[src/rtl/noc_flit_injector_pkg.sv]
// Shared flit definitions for the NoC packet injector and router-side helpers.
// Field offsets assume the default field widths; flit_width() serves other sizings.
package noc_flit_injector_pkg;

    localparam int unsigned TYPE_HEAD     = 1;
    localparam int unsigned TYPE_DATA     = 2;
    localparam int unsigned TYPE_TAIL     = 3;
    localparam int unsigned TYPE_HEADTAIL = 4;

    localparam int unsigned DEF_DSTW  = 4;
    localparam int unsigned DEF_SRCW  = 4;
    localparam int unsigned DEF_VCW   = 2;
    localparam int unsigned DEF_SPECW = 22;
    localparam int unsigned DEF_TYPEW = 3;

    localparam int unsigned DST_LSB  = 0;
    localparam int unsigned SRC_LSB  = DST_LSB + DEF_DSTW;
    localparam int unsigned VCH_LSB  = SRC_LSB + DEF_SRCW;
    localparam int unsigned SPEC_LSB = VCH_LSB + DEF_VCW;
    localparam int unsigned TYPE_LSB = SPEC_LSB + DEF_SPECW;
    localparam int unsigned FLIT_W   = TYPE_LSB + DEF_TYPEW;

    function automatic int unsigned flit_width(input int unsigned dstw, input int unsigned srcw,
                                               input int unsigned vcw, input int unsigned specw,
                                               input int unsigned typew);
        return dstw + srcw + vcw + specw + typew;
    endfunction

endpackage

[src/rtl/noc_vc_pick.sv]
// Combinational lowest-index selector over a per-VC eligibility vector.
// Shared between the flit injector and router VC allocation.
module noc_vc_pick #(
    parameter int unsigned NVC  = 2,
    parameter int unsigned IDXW = 2
) (
    input  logic [NVC-1:0]  req,
    output logic            any,
    output logic [IDXW-1:0] idx
);

    // Descending scan so the lowest set index is the last one written.
    always_comb begin
        any = 1'b0;
        idx = '0;
        for (int i = int'(NVC) - 1; i >= 0; i--) begin
            if (req[i]) begin
                any = 1'b1;
                idx = IDXW'(i);
            end
        end
    end

endmodule

[src/rtl/noc_flit_injector.sv]
// Packet source for one router input port: serialises a command into HEAD/DATA/TAIL
// flits on the per-VC ack/lock handshake, with optional automatic VC selection.
module noc_flit_injector
    import noc_flit_injector_pkg::*;
#(
    parameter int unsigned DSTW    = 4,
    parameter int unsigned SRCW    = 4,
    parameter int unsigned NVC     = 2,
    parameter int unsigned VCW     = 2,
    parameter int unsigned SPECW   = 22,
    parameter int unsigned TYPEW   = 3,
    parameter int unsigned LENW    = 4,
    parameter int unsigned VC_AUTO = 0,
    parameter int unsigned CNTW    = 16
) (
    input  logic                                  clk,
    input  logic                                  rst_,
    input  logic                                  cmd_valid,
    output logic                                  cmd_ready,
    input  logic [DSTW-1:0]                       cmd_dst,
    input  logic [SRCW-1:0]                       cmd_src,
    input  logic [VCW-1:0]                        cmd_vch,
    input  logic [LENW-1:0]                       cmd_len,
    input  logic [SPECW-1:0]                      cmd_spec,
    output logic [TYPEW+SPECW+VCW+SRCW+DSTW-1:0]  odata,
    output logic                                  ovalid,
    output logic [VCW-1:0]                        ovch,
    input  logic [NVC-1:0]                        iack,
    input  logic [NVC-1:0]                        ilck,
    output logic                                  busy,
    output logic [CNTW-1:0]                       pkt_cnt,
    output logic [CNTW-1:0]                       flit_cnt
);

    localparam logic [1:0] ST_IDLE = 2'd0;
    localparam logic [1:0] ST_HEAD = 2'd1;
    localparam logic [1:0] ST_BODY = 2'd2;

    logic [1:0]       state_q, state_d;
    logic [DSTW-1:0]  dst_q, dst_d;
    logic [SRCW-1:0]  src_q, src_d;
    logic [VCW-1:0]   vch_q, vch_d;
    logic [LENW-1:0]  rem_q, rem_d;
    logic [LENW-1:0]  idx_q, idx_d;
    logic [SPECW-1:0] seed_q, seed_d;
    logic [CNTW-1:0]  pkt_cnt_q, pkt_cnt_d;
    logic [CNTW-1:0]  flit_cnt_q, flit_cnt_d;

    logic [NVC-1:0]   elig;
    logic             pick_any;
    logic [VCW-1:0]   pick_idx;
    logic [VCW-1:0]   cur_vch;
    logic [VCW-1:0]   cmd_vch_ok;
    logic             ack_sel;
    logic             lck_sel;
    logic             last_flit;
    logic             xfer;
    logic [TYPEW-1:0] ftype;
    logic [SPECW-1:0] fspec;

    assign elig = iack & ~ilck;

    noc_vc_pick #(
        .NVC  (NVC),
        .IDXW (VCW)
    ) u_vc_pick (
        .req (elig),
        .any (pick_any),
        .idx (pick_idx)
    );

    // Auto mode follows the live pick during HEAD; the choice is frozen on head transfer.
    always_comb begin
        cur_vch = vch_q;
        if (VC_AUTO != 0 && state_q == ST_HEAD) begin
            cur_vch = pick_idx;
        end
        ack_sel = 1'b0;
        lck_sel = 1'b0;
        for (int v = 0; v < int'(NVC); v++) begin
            if (VCW'(v) == cur_vch) begin
                ack_sel = iack[v];
                lck_sel = ilck[v];
            end
        end

        last_flit = 1'b0;
        ftype     = '0;
        fspec     = '0;
        ovalid    = 1'b0;
        case (state_q)
            ST_HEAD: begin
                last_flit = (rem_q == LENW'(1));
                ftype     = last_flit ? TYPEW'(TYPE_HEADTAIL) : TYPEW'(TYPE_HEAD);
                fspec     = seed_q;
                ovalid    = (VC_AUTO != 0) ? pick_any : (ack_sel & ~lck_sel);
            end
            ST_BODY: begin
                last_flit = (idx_q == rem_q - LENW'(1));
                ftype     = last_flit ? TYPEW'(TYPE_TAIL) : TYPEW'(TYPE_DATA);
                fspec     = seed_q + SPECW'(idx_q);
                ovalid    = 1'b1;
            end
            default: ;
        endcase

        xfer      = ovalid & ack_sel;
        busy      = (state_q != ST_IDLE);
        cmd_ready = (state_q == ST_IDLE);
        odata     = '0;
        ovch      = '0;
        if (busy) begin
            odata = {ftype, fspec, cur_vch, src_q, dst_q};
            ovch  = cur_vch;
        end
    end

    assign cmd_vch_ok = (32'(cmd_vch) < NVC) ? cmd_vch : '0;

    always_comb begin
        state_d    = state_q;
        dst_d      = dst_q;
        src_d      = src_q;
        vch_d      = vch_q;
        rem_d      = rem_q;
        idx_d      = idx_q;
        seed_d     = seed_q;
        pkt_cnt_d  = pkt_cnt_q;
        flit_cnt_d = flit_cnt_q;

        case (state_q)
            ST_IDLE: begin
                if (cmd_valid) begin
                    dst_d   = cmd_dst;
                    src_d   = cmd_src;
                    seed_d  = cmd_spec;
                    vch_d   = cmd_vch_ok;
                    rem_d   = (cmd_len == '0) ? LENW'(1) : cmd_len;
                    idx_d   = '0;
                    state_d = ST_HEAD;
                end
            end
            ST_HEAD: begin
                if (xfer) begin
                    vch_d   = cur_vch;
                    idx_d   = LENW'(1);
                    state_d = last_flit ? ST_IDLE : ST_BODY;
                end
            end
            ST_BODY: begin
                if (xfer) begin
                    idx_d = idx_q + LENW'(1);
                    if (last_flit) begin
                        state_d = ST_IDLE;
                    end
                end
            end
            default: state_d = ST_IDLE;
        endcase

        if (xfer) begin
            flit_cnt_d = flit_cnt_q + CNTW'(1);
            if (last_flit) begin
                pkt_cnt_d = pkt_cnt_q + CNTW'(1);
            end
        end
    end

    always_ff @(posedge clk or posedge rst_) begin
        if (rst_) begin
            state_q    <= ST_IDLE;
            dst_q      <= '0;
            src_q      <= '0;
            vch_q      <= '0;
            rem_q      <= '0;
            idx_q      <= '0;
            seed_q     <= '0;
            pkt_cnt_q  <= '0;
            flit_cnt_q <= '0;
        end else begin
            state_q    <= state_d;
            dst_q      <= dst_d;
            src_q      <= src_d;
            vch_q      <= vch_d;
            rem_q      <= rem_d;
            idx_q      <= idx_d;
            seed_q     <= seed_d;
            pkt_cnt_q  <= pkt_cnt_d;
            flit_cnt_q <= flit_cnt_d;
        end
    end

    assign pkt_cnt  = pkt_cnt_q;
    assign flit_cnt = flit_cnt_q;

endmodule

[config.mk]
export PLATFORM = ihp-sg13g2
export DESIGN_NAME = noc_flit_injector
export DESIGN_NICKNAME = d
export VERILOG_FILES = /design/src/rtl/noc_flit_injector_pkg.sv /design/src/rtl/noc_vc_pick.sv /design/src/rtl/noc_flit_injector.sv
export SDC_FILE = /design/constraint.sdc
export NUM_CORES = 1
export LEC_CHECK = 0
export BUFFER_PORTS_ARGS = -buffer_cell sg13g2_buf_2
export CAP_MARGIN = 20
export CORE_MARGIN = 24
export CORE_UTILIZATION = 35
export CTS_CLUSTER_DIAMETER = 60
export DETAILED_ROUTE_END_ITERATION = 8
export GPL_ROUTABILITY_DRIVEN = 0
export HOLD_SLACK_MARGIN = 0.15
export PLACE_DENSITY_LB_ADDON = 0.08
export SLEW_MARGIN = 5
export SYNTH_ARGS = -nofsm -noshare
export SYNTH_HDL_FRONTEND = slang
export SYNTH_SLANG_ARGS = --single-unit
[constraint.sdc]
create_clock -name clk -period 2.8 [get_ports clk]
set_clock_uncertainty 0.1 [all_clocks]
set_input_delay 0.28 -clock clk [delete_from_list [all_inputs] [get_ports clk]]
set_output_delay 0.28 -clock clk [all_outputs]
set_load 0.005 [all_outputs]
==> reports/results.txt, run 1 <==
Status = finished with violations
Failing checks = fanout limit
Antenna violations before repair = 0
RSZ-0062 raised after global routing = no
Die Width = 192 um
Clock slew at reported path FFs = 0.03 ns
Synth area leaders = dfrbpq_1 (50%), mux2_1 (9.0%), xnor2_1 (8.8%)
R2R depth = 8
Fin util = 47.3%
Die height = 192 um
Tapcells = 0
Worst-path fanout max = 8
Hold Path Cell Cnt = 1
Die area = 36700 um2
Avg Synthesized Cell Area = 18.3 um2
Fmax achieved = 459 MHz
PortBufs = 112
Postcts setup bufs = 0
Worst Setup End Kind = output pin
Antenna Cells = 0
Relative slew slack = 85.8%
CP startpoint kind = flop
Finished Layout Cells = 566
Metal3 Use GR = 9.66%
Commonest non-fill, non-tap cells in the layout = buf_2 (114), dfrbpq_1 (73), xnor2_1 (44), dlygate4sd3_1 (37), mux2_1 (36)
First-pass GRT wire length = 24000 um
Filler Cell Count = 1155
Cts bufs inserted = 17
Tot GR Track Use = 5.82%
Vias/cell = 5.62
DRC = 0
RR Startpoint = state_q[0]
Share of layout cells above drive strength 1 = 24.6%
Crit path DAT = 1.80 ns
Seq cells post-synth = 73
Setup_tns = 0 ns
Commonest non-fill, non-tap cell in the layout = buf_2
DRT Pass-1 Iters = 4
Post-Place Cells = 505
Cells along the critical path = nand2_1 > o21ai_1 > a22oi_1 > buf_1 > nor4_1 > xnor2_1 > nor2_1 > buf_2
Global route overflow = 0
Pwr/cell area = 482 nW/um2
Worst hold-check path type = reg2reg
Synth top area share = 49.5%
Synth-to-Final Area Change = 31.4%
Final worst path period share = 77.8%
Final setup viols = 0
Post-Synthesis Cells = 395
Root Driver = buf_8
# resized after CTS = 0
1st-iter DRT viols = 147
Worst-margin pin slew = 0.356 ns
Worst R2R End = pkt_cnt[14]
Min-delay src = flit_cnt[15]
Core area = 20100 um2
Clk Latency, worst-skew pair = 0.30 ns
Leakage Power = 0.736 uW
Max-slew violations = 0
Post-DR wirelength/cell = 27.8 um
CTS tree = built
Starting Density = 36.0%
Post-Syn Area = 7220 um2
Critical path class = reg2out
Metal2 Track Usage GR = 14.1%
Synth warn = 1
Via Count = 3180
Hold Path End = flit_cnt[15]
Post-synth top area cell = dfrbpq_1
Clock sink total = 73
I/O Pins = 115
Synth Flop Type = dfrbpq_1
Largest stage delay, worst path = 0.31 ns
Busiest grt layer = Metal2
Placed wire-length estimate = 12200 um
CP max-delay cell = a22oi_1
R2R setup slack = 0.91 ns
H-Tree Depth = 4
Net count, final = 604
Hold Violations, Final = 0
ANT nets after route = 0
Final WL = 15800 um
Sequential share of the synthesized area = 49.5%
Max-fanout violation count = 1
Synth cell types = 35
Min Tclk post-route = 2.18 ns
Row cnt = 37
Metal4 Track Usage GR = 0%
Number of global-route vias before repair = 3409
Max VDD drop = 3390 uV
Critical Path RT = 2.42 ns
Largest net degree at the start of global routing = 17
Max-Cap Viols = 0
CTS Buffer Depth = 2
-- sequential cells by signal, summed over array words and instances (netlist names) --
signal    count
state_q       2
cur_vch       1
idx_q         4
rem_q         4
src_q         4
flit_cnt     16
dst_q         4
seed_q       22
pkt_cnt      16
-- where the power goes --
part	switching [uW]	internal, uW
Combinational	568	679
Clock	370	861
Sequential	229	1860
-- cells in the mapped netlist, types with 2 or more instances --
cell type / number
a21o_1: 2
a21oi_1: 7
a221oi_1: 3
a22oi_1: 3
and2_1: 8
and3_1: 3
and3_2: 2
and4_1: 3
buf_1: 14
buf_2: 6
buf_4: 3
buf_8: 6
dfrbpq_1: 73
inv_1: 13
mux2_1: 36
nand2_1: 30
nand2b_1: 6
nand3_1: 15
nand3b_1: 6
nand4_1: 9
nor2_1: 26
nor2b_1: 15
nor3_1: 10
nor4_1: 5
nor4_2: 2
o21ai_1: 23
or2_1: 2
or3_1: 3
xnor2_1: 44
xor2_1: 12
-- critical path: cells and delay by family (launching register included) --
family                 cells  cell delay, ns
AO/OA/AOI/OAI              2            0.52
AND/OR/NAND/NOR            3            0.35
buffers and inverters      2            0.28
flip-flops                 1            0.23
XOR/XNOR                   1            0.13
-- stage by stage --
stage / instance area, um2 / setup WS [ns] / hold WS (ns) / total power (uW)
final: 9490 / 0.621 / 0.179 / 4570
after global routing: 9490 / 0.396 / 0.204 / 4830
after CTS: 9490 / 0.573 / 0.185 / 4620
after detailed placement: 8090 / 0.882 / 0.174 / 3340
after global placement: 8090 / 0.879 / 0.172 / 3330
after floorplan: 7230 / 0.941 / 0.168 / 2860
-- per-layer routing --
metal | part of all wire, % | wire [um]
Metal5 | 0 | 0
Metal3 | 46 | 7240
Metal4 | 0.52 | 82
Metal2 | 54 | 8430
-- cell families after synthesis --
logic type	synth area share, %
buffers and inverters	5.86
XOR/XNOR	11.3
AO/OA/AOI/OAI	5.18
flip-flops	49.5
AND/OR/NAND/NOR	19.0
other	0.101
multiplexers	9.05
-- cell type report --
cell class                      count  area [um2]  share of cell area, %
Sequential cell                    73        3580                   37.7
Tie cell                            2        14.5                  0.153
Timing Repair Buffer              175        1810                   19.1
Clock inverter                      7        38.1                  0.402
Inverter                           14        81.6                  0.861
Clock buffer                       17         749                   7.90
Multi-Input combinational cell    278        3210                   33.9
-- how the worst max path moves through the flow --
stage / slack, ns / to / start
after floorplan: 0.94 / cur_vch[0] / rst_
after global placement: 0.88 / pkt_cnt[15] / state_q[0]
after detailed placement: 0.88 / odata[18] / idx_q[0]
after CTS: 0.57 / odata[18] / idx_q[0]
after global routing: 0.40 / odata[18] / idx_q[0]
final: 0.62 / odata[18] / idx_q[0]
-- repair_timing --
action                     CTS  global route
hold endpoints to repair    36             0
hold buffers                37             0
setup endpoints to repair    0             0
Power figures use the tool's default switching activity.
==> inputs of run 2 (changes only) <==
Settings changed: ABC_AREA from default to 1.
Clock period 2.8 ns to 1.92 ns, I/O delays scaled along.
==> run 2 against run 1 <==
Net effect: the run ends with fanout limit, setup timing unresolved; clock-buffer cell count unchanged; final cell count up 23%; total power up 39%; synthesized cell count up 9.1%; setup slack worse by 1.3 ns; clock power down 14%; critical path depth up 20.
==> reports/results.txt, run 2 <==
Seq cells post-synth = 73 (unchanged)
Vias/cell = 4.98 (was 5.62)
Post-DR wirelength/cell = 23.1 um (was 27.8 um)
First-pass GRT wire length = 23700 um (was 24000 um)
Tapcells = 0 (unchanged)
Max-slew violations = 0 (unchanged)
1st-iter DRT viols = 115 (was 147)
Synth Flop Type = dfrbpq_1 (unchanged)
Max-Cap Viols = 0 (unchanged)
Reg power frac = 48.1% (was 45.7%)
Worst Setup End Kind = output pin (unchanged)
Post-route cell area = 9700 um2 (was 9490 um2)
Synth cell types = 27 (was 35)
Area after DPL = 8160 um2 (was 8090 um2)
Post-synth top area cell = dfrbpq_1 (unchanged)
Net Sw Power = 1780 uW (was 1170 uW)
Synth area leaders = dfrbpq_1 (53%), nor2_1 (6.7%), inv_1 (5.7%) (was dfrbpq_1 (50%), mux2_1 (9.0%), xnor2_1 (8.8%))
Commonest non-fill, non-tap cells in the layout = buf_2 (123), buf_1 (82), dfrbpq_1 (69), inv_1 (68), nor2_1 (48) (was buf_2 (114), dfrbpq_1 (73), xnor2_1 (44), dlygate4sd3_1 (37), mux2_1 (36))
Switching share of power = 28.2% (was 25.5%)
Largest stage delay, worst path = 0.18 ns (was 0.31 ns)
CTS Buffer Depth = 2 (unchanged)
Final setup viols = 13 (was 0)
Filler Cell Count = 1112 (was 1155)
CP Buf/Inv Count = 24 (was 2)
DRC = 0 (unchanged)
Clock slew at reported path FFs = 0.03 ns (about the same)
Post-Synthesis Cells = 431 (was 395)
Leakage Power = 0.628 uW (was 0.736 uW)
Relative slew slack = 88.5% (was 85.8%)
Final worst path period share = 137%
Synth top area share = 53.1% (was 49.5%)
Max VDD drop = 6370 uV (was 3390 uV)
CTS tree = built (unchanged)
Antenna violations before repair = 0 (unchanged)
Crit path DAT = 2.35 ns (was 1.80 ns)
Net count, final = 732 (was 604)
Status = finished with violations (unchanged)
Via Count = 3457 (was 3180)
Core area = 18800 um2 (was 20100 um2)
RSZ-0062 raised after global routing = yes (was no)
Overall Power = 6330 uW (was 4570 uW)
Synth warn = 1 (unchanged)
DRT Pass-1 Iters = 4 (unchanged)
Setup ws final = -0.718 ns (was 0.621 ns)
Most frequent cell after synthesis = dfrbpq_1 (unchanged)
Worst-margin pin slew = 0.289 ns (was 0.356 ns)
Clock sink total = 73 (unchanged)
Multi-input gate area = 2810 um2 (was 3210 um2)
Root Driver = buf_4 (was buf_8)
DP Worst Slack = -0.273 ns (was 0.882 ns)
PortBufs = 112 (unchanged)
Share of layout cells above drive strength 1 = 28.1% (was 24.6%)
Starting Density = 35.8% (was 36.0%)
Pwr/cell area = 653 nW/um2 (was 482 nW/um2)
Tot GR Track Use = 6.15% (was 5.82%)
H-Tree Depth = 4 (unchanged)
Worst hold-check path type = reg2reg (unchanged)
Clk pwr share = 16.7% (was 27.0%)
Post-Syn Area = 6730 um2 (was 7220 um2)
Synth-to-Final Area Change = 44.1% (was 31.4%)
Placed wire-length estimate = 12200 um (about the same)
Die Width = 187 um (was 192 um)
Global route overflow = 0 (unchanged)
Min Tclk post-route = 2.64 ns
Post-Place Cells = 594 (was 505)
Row cnt = 36 (was 37)
Delay-heaviest family, CP = buffers and inverters (was compound AO/OA/AOI/OAI gates)
Finished Layout Cells = 694 (was 566)
I/O Pins = 115 (unchanged)
Int Pwr = 4550 uW (was 3400 uW)
Worst-path fanout max = 2 (was 8)
Avg Synthesized Cell Area = 15.6 um2 (was 18.3 um2)
List of most frequent post-synthesis cells = dfrbpq_1 (73), inv_1 (71), nor2_1 (62) (was dfrbpq_1 (73), xnor2_1 (44), mux2_1 (36))
Die area = 34800 um2 (was 36700 um2)
Hold Violations, Final = 0 (unchanged)
CP startpoint kind = flop (unchanged)
Fmax achieved = 379 MHz
Commonest non-fill, non-tap cell in the layout = buf_2 (unchanged)
Failing checks = fanout limit, setup timing (was fanout limit)
Max FFs per register = 22 (unchanged)
CP max-delay cell = dfrbpq_1 (was a22oi_1)
ANT nets after route = 0 (unchanged)
Combinational Power Share = 35.2% (was 27.3%)
Worst path most repeated cell = buf_1
Number of global-route vias before repair = 3660 (was 3409)
Clk Latency, worst-skew pair = 0.34 ns (was 0.30 ns)
Storage cell area = 3580 um2 (about the same)
Final WL = 16000 um (was 15800 um)
Max-fanout violation count = 1 (unchanged)
Cts bufs inserted = 17 (unchanged)
Critical path class = reg2out (unchanged)
Sequential share of the synthesized area = 53.1% (was 49.5%)
Critical Path RT = 1.63 ns (was 2.42 ns)
Largest net degree at the start of global routing = 17 (unchanged)
Largest register by flop count = seed_q (unchanged)
Antenna Cells = 0 (unchanged)
Die height = 187 um (was 192 um)
[run 2: cell type report]
| class | count | area share, % |
|---|---|---|
| timing repair buffer | 250 | 25.3 |
| multi-input combinational | 274 | 29.0 |
| clock buffer | 17 | 4.04 |
| sequential | 73 | 37.0 |
| inverter | 71 | 4.17 |
| tie | 2 | 0.150 |
| clock inverter | 7 | 0.393 |
[run 2: cells by family after synthesis]
logic type             share of synthesized area [%]
AO/OA/AOI/OAI                                   8.08
XOR/XNOR                                        6.68
buffers and inverters                           7.04
flip-flops                                      53.1
multiplexers                                    4.04
other                                          0.108
AND/OR/NAND/NOR                                 20.9
[run 2: power by group through the flow]
stage / Clock (uW) / Combinational (uW) / Sequential, uW
CTS: 1090 / 2110 / 3040
detailed placement: 0 / 2010 / 3050
floorplan: 0 / 1070 / 3030
global route: 1150 / 2510 / 3100
global placement: 0 / 1990 / 3050
finish: 1060 / 2230 / 3040
[run 2: final timing paths]
check	start	end	slack, ns	cells after the start
worst min-delay path	flit_cnt[15]	flit_cnt[15]	0.18	1
max in group asynchronous	rst_	seed_q[6]	0.76	5
worst max-delay path	idx_q[0]	odata[11]	-0.72	28
worst max register to register	pkt_cnt[0]	pkt_cnt[14]	0.15	24
worst min register to register	flit_cnt[15]	flit_cnt[15]	0.18	1
min in group asynchronous	rst_	flit_cnt[15]	0.48	3
[run 2: what timing repair did]
action	4_1_cts	5_1_grt
pin swaps	2	10
endpoints found under the hold margin	41	0
endpoints found under the setup margin	14	24
gates resized for setup	8	43
hold buffers	43	0
setup buffers	6	31
[run 2: metrics by stage]
step | utilization [%] | hold slack, ns | setup TNS, ns
after detailed placement | 43.4 | 0.172 | -1.10
after floorplan | - | 0.164 | -0.764
final | 51.6 | 0.178 | -4.70
after global placement | 43.4 | 0.169 | -0.695
after CTS | 49.7 | 0.183 | -4.66
after global routing | 51.6 | 0.186 | -7.47
[run 2: routing by layer]
layer / wire length, um / global-route usage (%) / up-vias
Metal1: - / - / 1933
Metal2: 8960 / 15.1 / 1499
Metal3: 6980 / 10.0 / 23
Metal4: 63 / 0 / 2
Metal5: 6 / 0 / -
==> inputs of run 3 (changes only) <==
Settings changed: ABC_AREA 1 to default.
==> run 3 against run 2 <==
Net effect: first-iteration DRC count is 44% higher; highest routed layer is now Metal4; cell area is 0.82% higher; combinational power is 13% lower; sequential power hardly changed; the flow finishes with violations (fanout limit).
==> reports/results.txt, run 3 (synthesis results as in run 1) <==
Fmax achieved = 554 MHz (was 379 MHz)
Clk Latency, worst-skew pair = 0.29 ns (was 0.34 ns)
1st-iter DRT viols = 166 (was 115)
First-pass GRT wire length = 24800 um (was 23700 um)
CTS Buffer Depth = 2 (unchanged)
Commonest non-fill, non-tap cell in the layout = buf_2 (unchanged)
Root Driver = buf_8 (was buf_4)
Clock sink total = 73 (unchanged)
Share of layout cells above drive strength 1 = 26.9% (was 28.1%)
Crit path DAT = 1.51 ns (was 2.35 ns)
Synth-to-Final Area Change = 35.4% (was 44.1%)
DP Worst Slack = 0.236 ns (was -0.273 ns)
Final WL = 16500 um (was 16000 um)
Largest net degree at the start of global routing = 17 (unchanged)
Status = finished with violations (unchanged)
Final worst path period share = 94.0% (was 137%)
Leakage Power = 0.720 uW (was 0.628 uW)
Max VDD drop = 7540 uV (was 6370 uV)
Antenna Cells = 0 (unchanged)
ANT nets after route = 0 (unchanged)
Pwr/cell area = 694 nW/um2 (was 653 nW/um2)
Max-slew violations = 0 (unchanged)
Critical path depth = 9 (was 28)
Starting Density = 36.0% (was 35.8%)
RR Startpoint = cur_vch[0] (was pkt_cnt[0])
Post-route cell area = 9780 um2 (was 9700 um2)
Placed wire-length estimate = 12600 um (was 12200 um)
Final setup viols = 0 (was 13)
I/O Pins = 115 (unchanged)
DRC = 0 (unchanged)
Antenna violations before repair = 0 (unchanged)
R2R depth = 7 (was 24)
Net count, final = 629 (was 732)
Max-Cap Viols = 0 (unchanged)
Cts bufs inserted = 17 (unchanged)
Cells along the critical path = nor2_1 > nor3_1 > a22oi_1 > buf_1 > buf_2 > nor4_2 > xnor2_1 > nor2_1 > buf_2
CP startpoint kind = flop (unchanged)
Hold Violations, Final = 0 (unchanged)
Critical path class = reg2out (unchanged)
Worst Setup End Kind = output pin (unchanged)
Row cnt = 37 (was 36)
Critical Path RT = 1.63 ns (about the same)
Largest register by flop count = seed_q (unchanged)
WL Metal3 = 7400 um (was 6980 um)
Worst R2R End = pkt_cnt[15] (was pkt_cnt[14])
Metal2 WL = 8980 um (was 8960 um)
Worst-margin pin slew = 0.378 ns (was 0.289 ns)
Area after DPL = 8170 um2 (was 8160 um2)
DRT Pass-1 Iters = 4 (unchanged)
Delay-heaviest family, CP = simple AND/OR/NAND/NOR gates (was buffers and inverters)
Die area = 36700 um2 (was 34800 um2)
Commonest non-fill, non-tap cells in the layout = buf_2 (117), dfrbpq_1 (66), xnor2_1 (44), buf_1 (42), dlygate4sd3_1 (39) (was buf_2 (123), buf_1 (82), dfrbpq_1 (69), inv_1 (68), nor2_1 (48))
Fin util = 48.7% (was 51.6%)
Failing checks = fanout limit (was fanout limit, setup timing)
Tot GR Track Use = 6.01% (was 6.15%)
Worst Hold Margin = 0.175 ns (was 0.178 ns)
Vias/cell = 5.55 (was 4.98)
Largest stage delay, worst path = 0.25 ns (was 0.18 ns)
Die height = 192 um (was 187 um)
PortBufs = 112 (unchanged)
Crit path from = idx_q[3] (was idx_q[0])
Number of global-route vias before repair = 3505 (was 3660)
Tapcells = 0 (unchanged)
Min Tclk post-route = 1.80 ns (was 2.64 ns)
Setup ws final = 0.115 ns (was -0.718 ns)
Core area = 20100 um2 (was 18800 um2)
Max-fanout violation count = 1 (unchanged)
CP max-delay cell = dfrbpq_1 (unchanged)
Via Count = 3279 (was 3457)
Crit path capture = odata[24] (was odata[11])
Metal4 WL = 149 um (was 63 um)
CP Buf/Inv Count = 3 (was 24)
Post-DR wirelength/cell = 28.0 um (was 23.1 um)
R2R setup slack = 0.24 ns (was 0.15 ns)
Max FFs per register = 22 (unchanged)
Worst hold-check path type = reg2reg (unchanged)
Die Width = 192 um (was 187 um)
Worst-path fanout max = 7 (was 2)
CTS tree = built (unchanged)
Relative slew slack = 84.9% (was 88.5%)
Global route overflow = 0 (unchanged)
H-Tree Depth = 4 (unchanged)
Clock slew at reported path FFs = 0.03 ns (about the same)
Filler Cell Count = 1145 (was 1112)
-- run 3: repair_timing --
action                     4_1_cts  5_1_grt
hold buffers                    39        0
setup buffers                    2       11
resized for setup                1       18
pin swaps                        1        6
setup endpoints to repair        8       17
hold endpoints to repair        39        0
-- run 3: layer usage --
metal   track usage, %  part of all wire (%)  up-vias
Metal2            14.6                    54     1468
Metal5               0                     0        -
Metal4               0                  0.90        0
Metal3            9.97                    45       35
Metal1               -                     -     1776
-- run 3: final cells by class --
type                            instances  area (um2)  area share (%)
Tie cell                                2        14.5           0.148
Clock buffer                           17         749            7.66
Inverter                               14        81.6           0.835
Timing Repair Buffer                  200        2040            20.9
Clock inverter                          7        38.1           0.390
Multi-Input combinational cell        278        3260            33.4
Sequential cell                        73        3590            36.7
-- run 3: worst min-delay path by stage --
stage / start / to / depth (start not counted)
after CTS: flit_cnt[15] / flit_cnt[15] / 1
after detailed placement: flit_cnt[15] / flit_cnt[15] / 1
after global placement: flit_cnt[15] / flit_cnt[15] / 1
final: flit_cnt[15] / flit_cnt[15] / 1
after floorplan: pkt_cnt[15] / pkt_cnt[15] / 1
after global routing: flit_cnt[15] / flit_cnt[15] / 1
-- run 3: through the flow --
| stage | setup TNS [ns] | instances | total power [uW] |
|---|---|---|---|
| global route | -0.0479 | 591 | 7160 |
| finish | 0 | 591 | 6790 |
| CTS | 0 | 580 | 6790 |
| floorplan | 0 | 396 | 4170 |
| detailed placement | 0 | 515 | 4920 |
| global placement | 0 | 515 | 4890 |
-- run 3: power breakdown --
part           switching, uW  internal (uW)
Clock                    525           1250
Sequential               331           2730
Combinational            903           1050
Total                   1760           5030
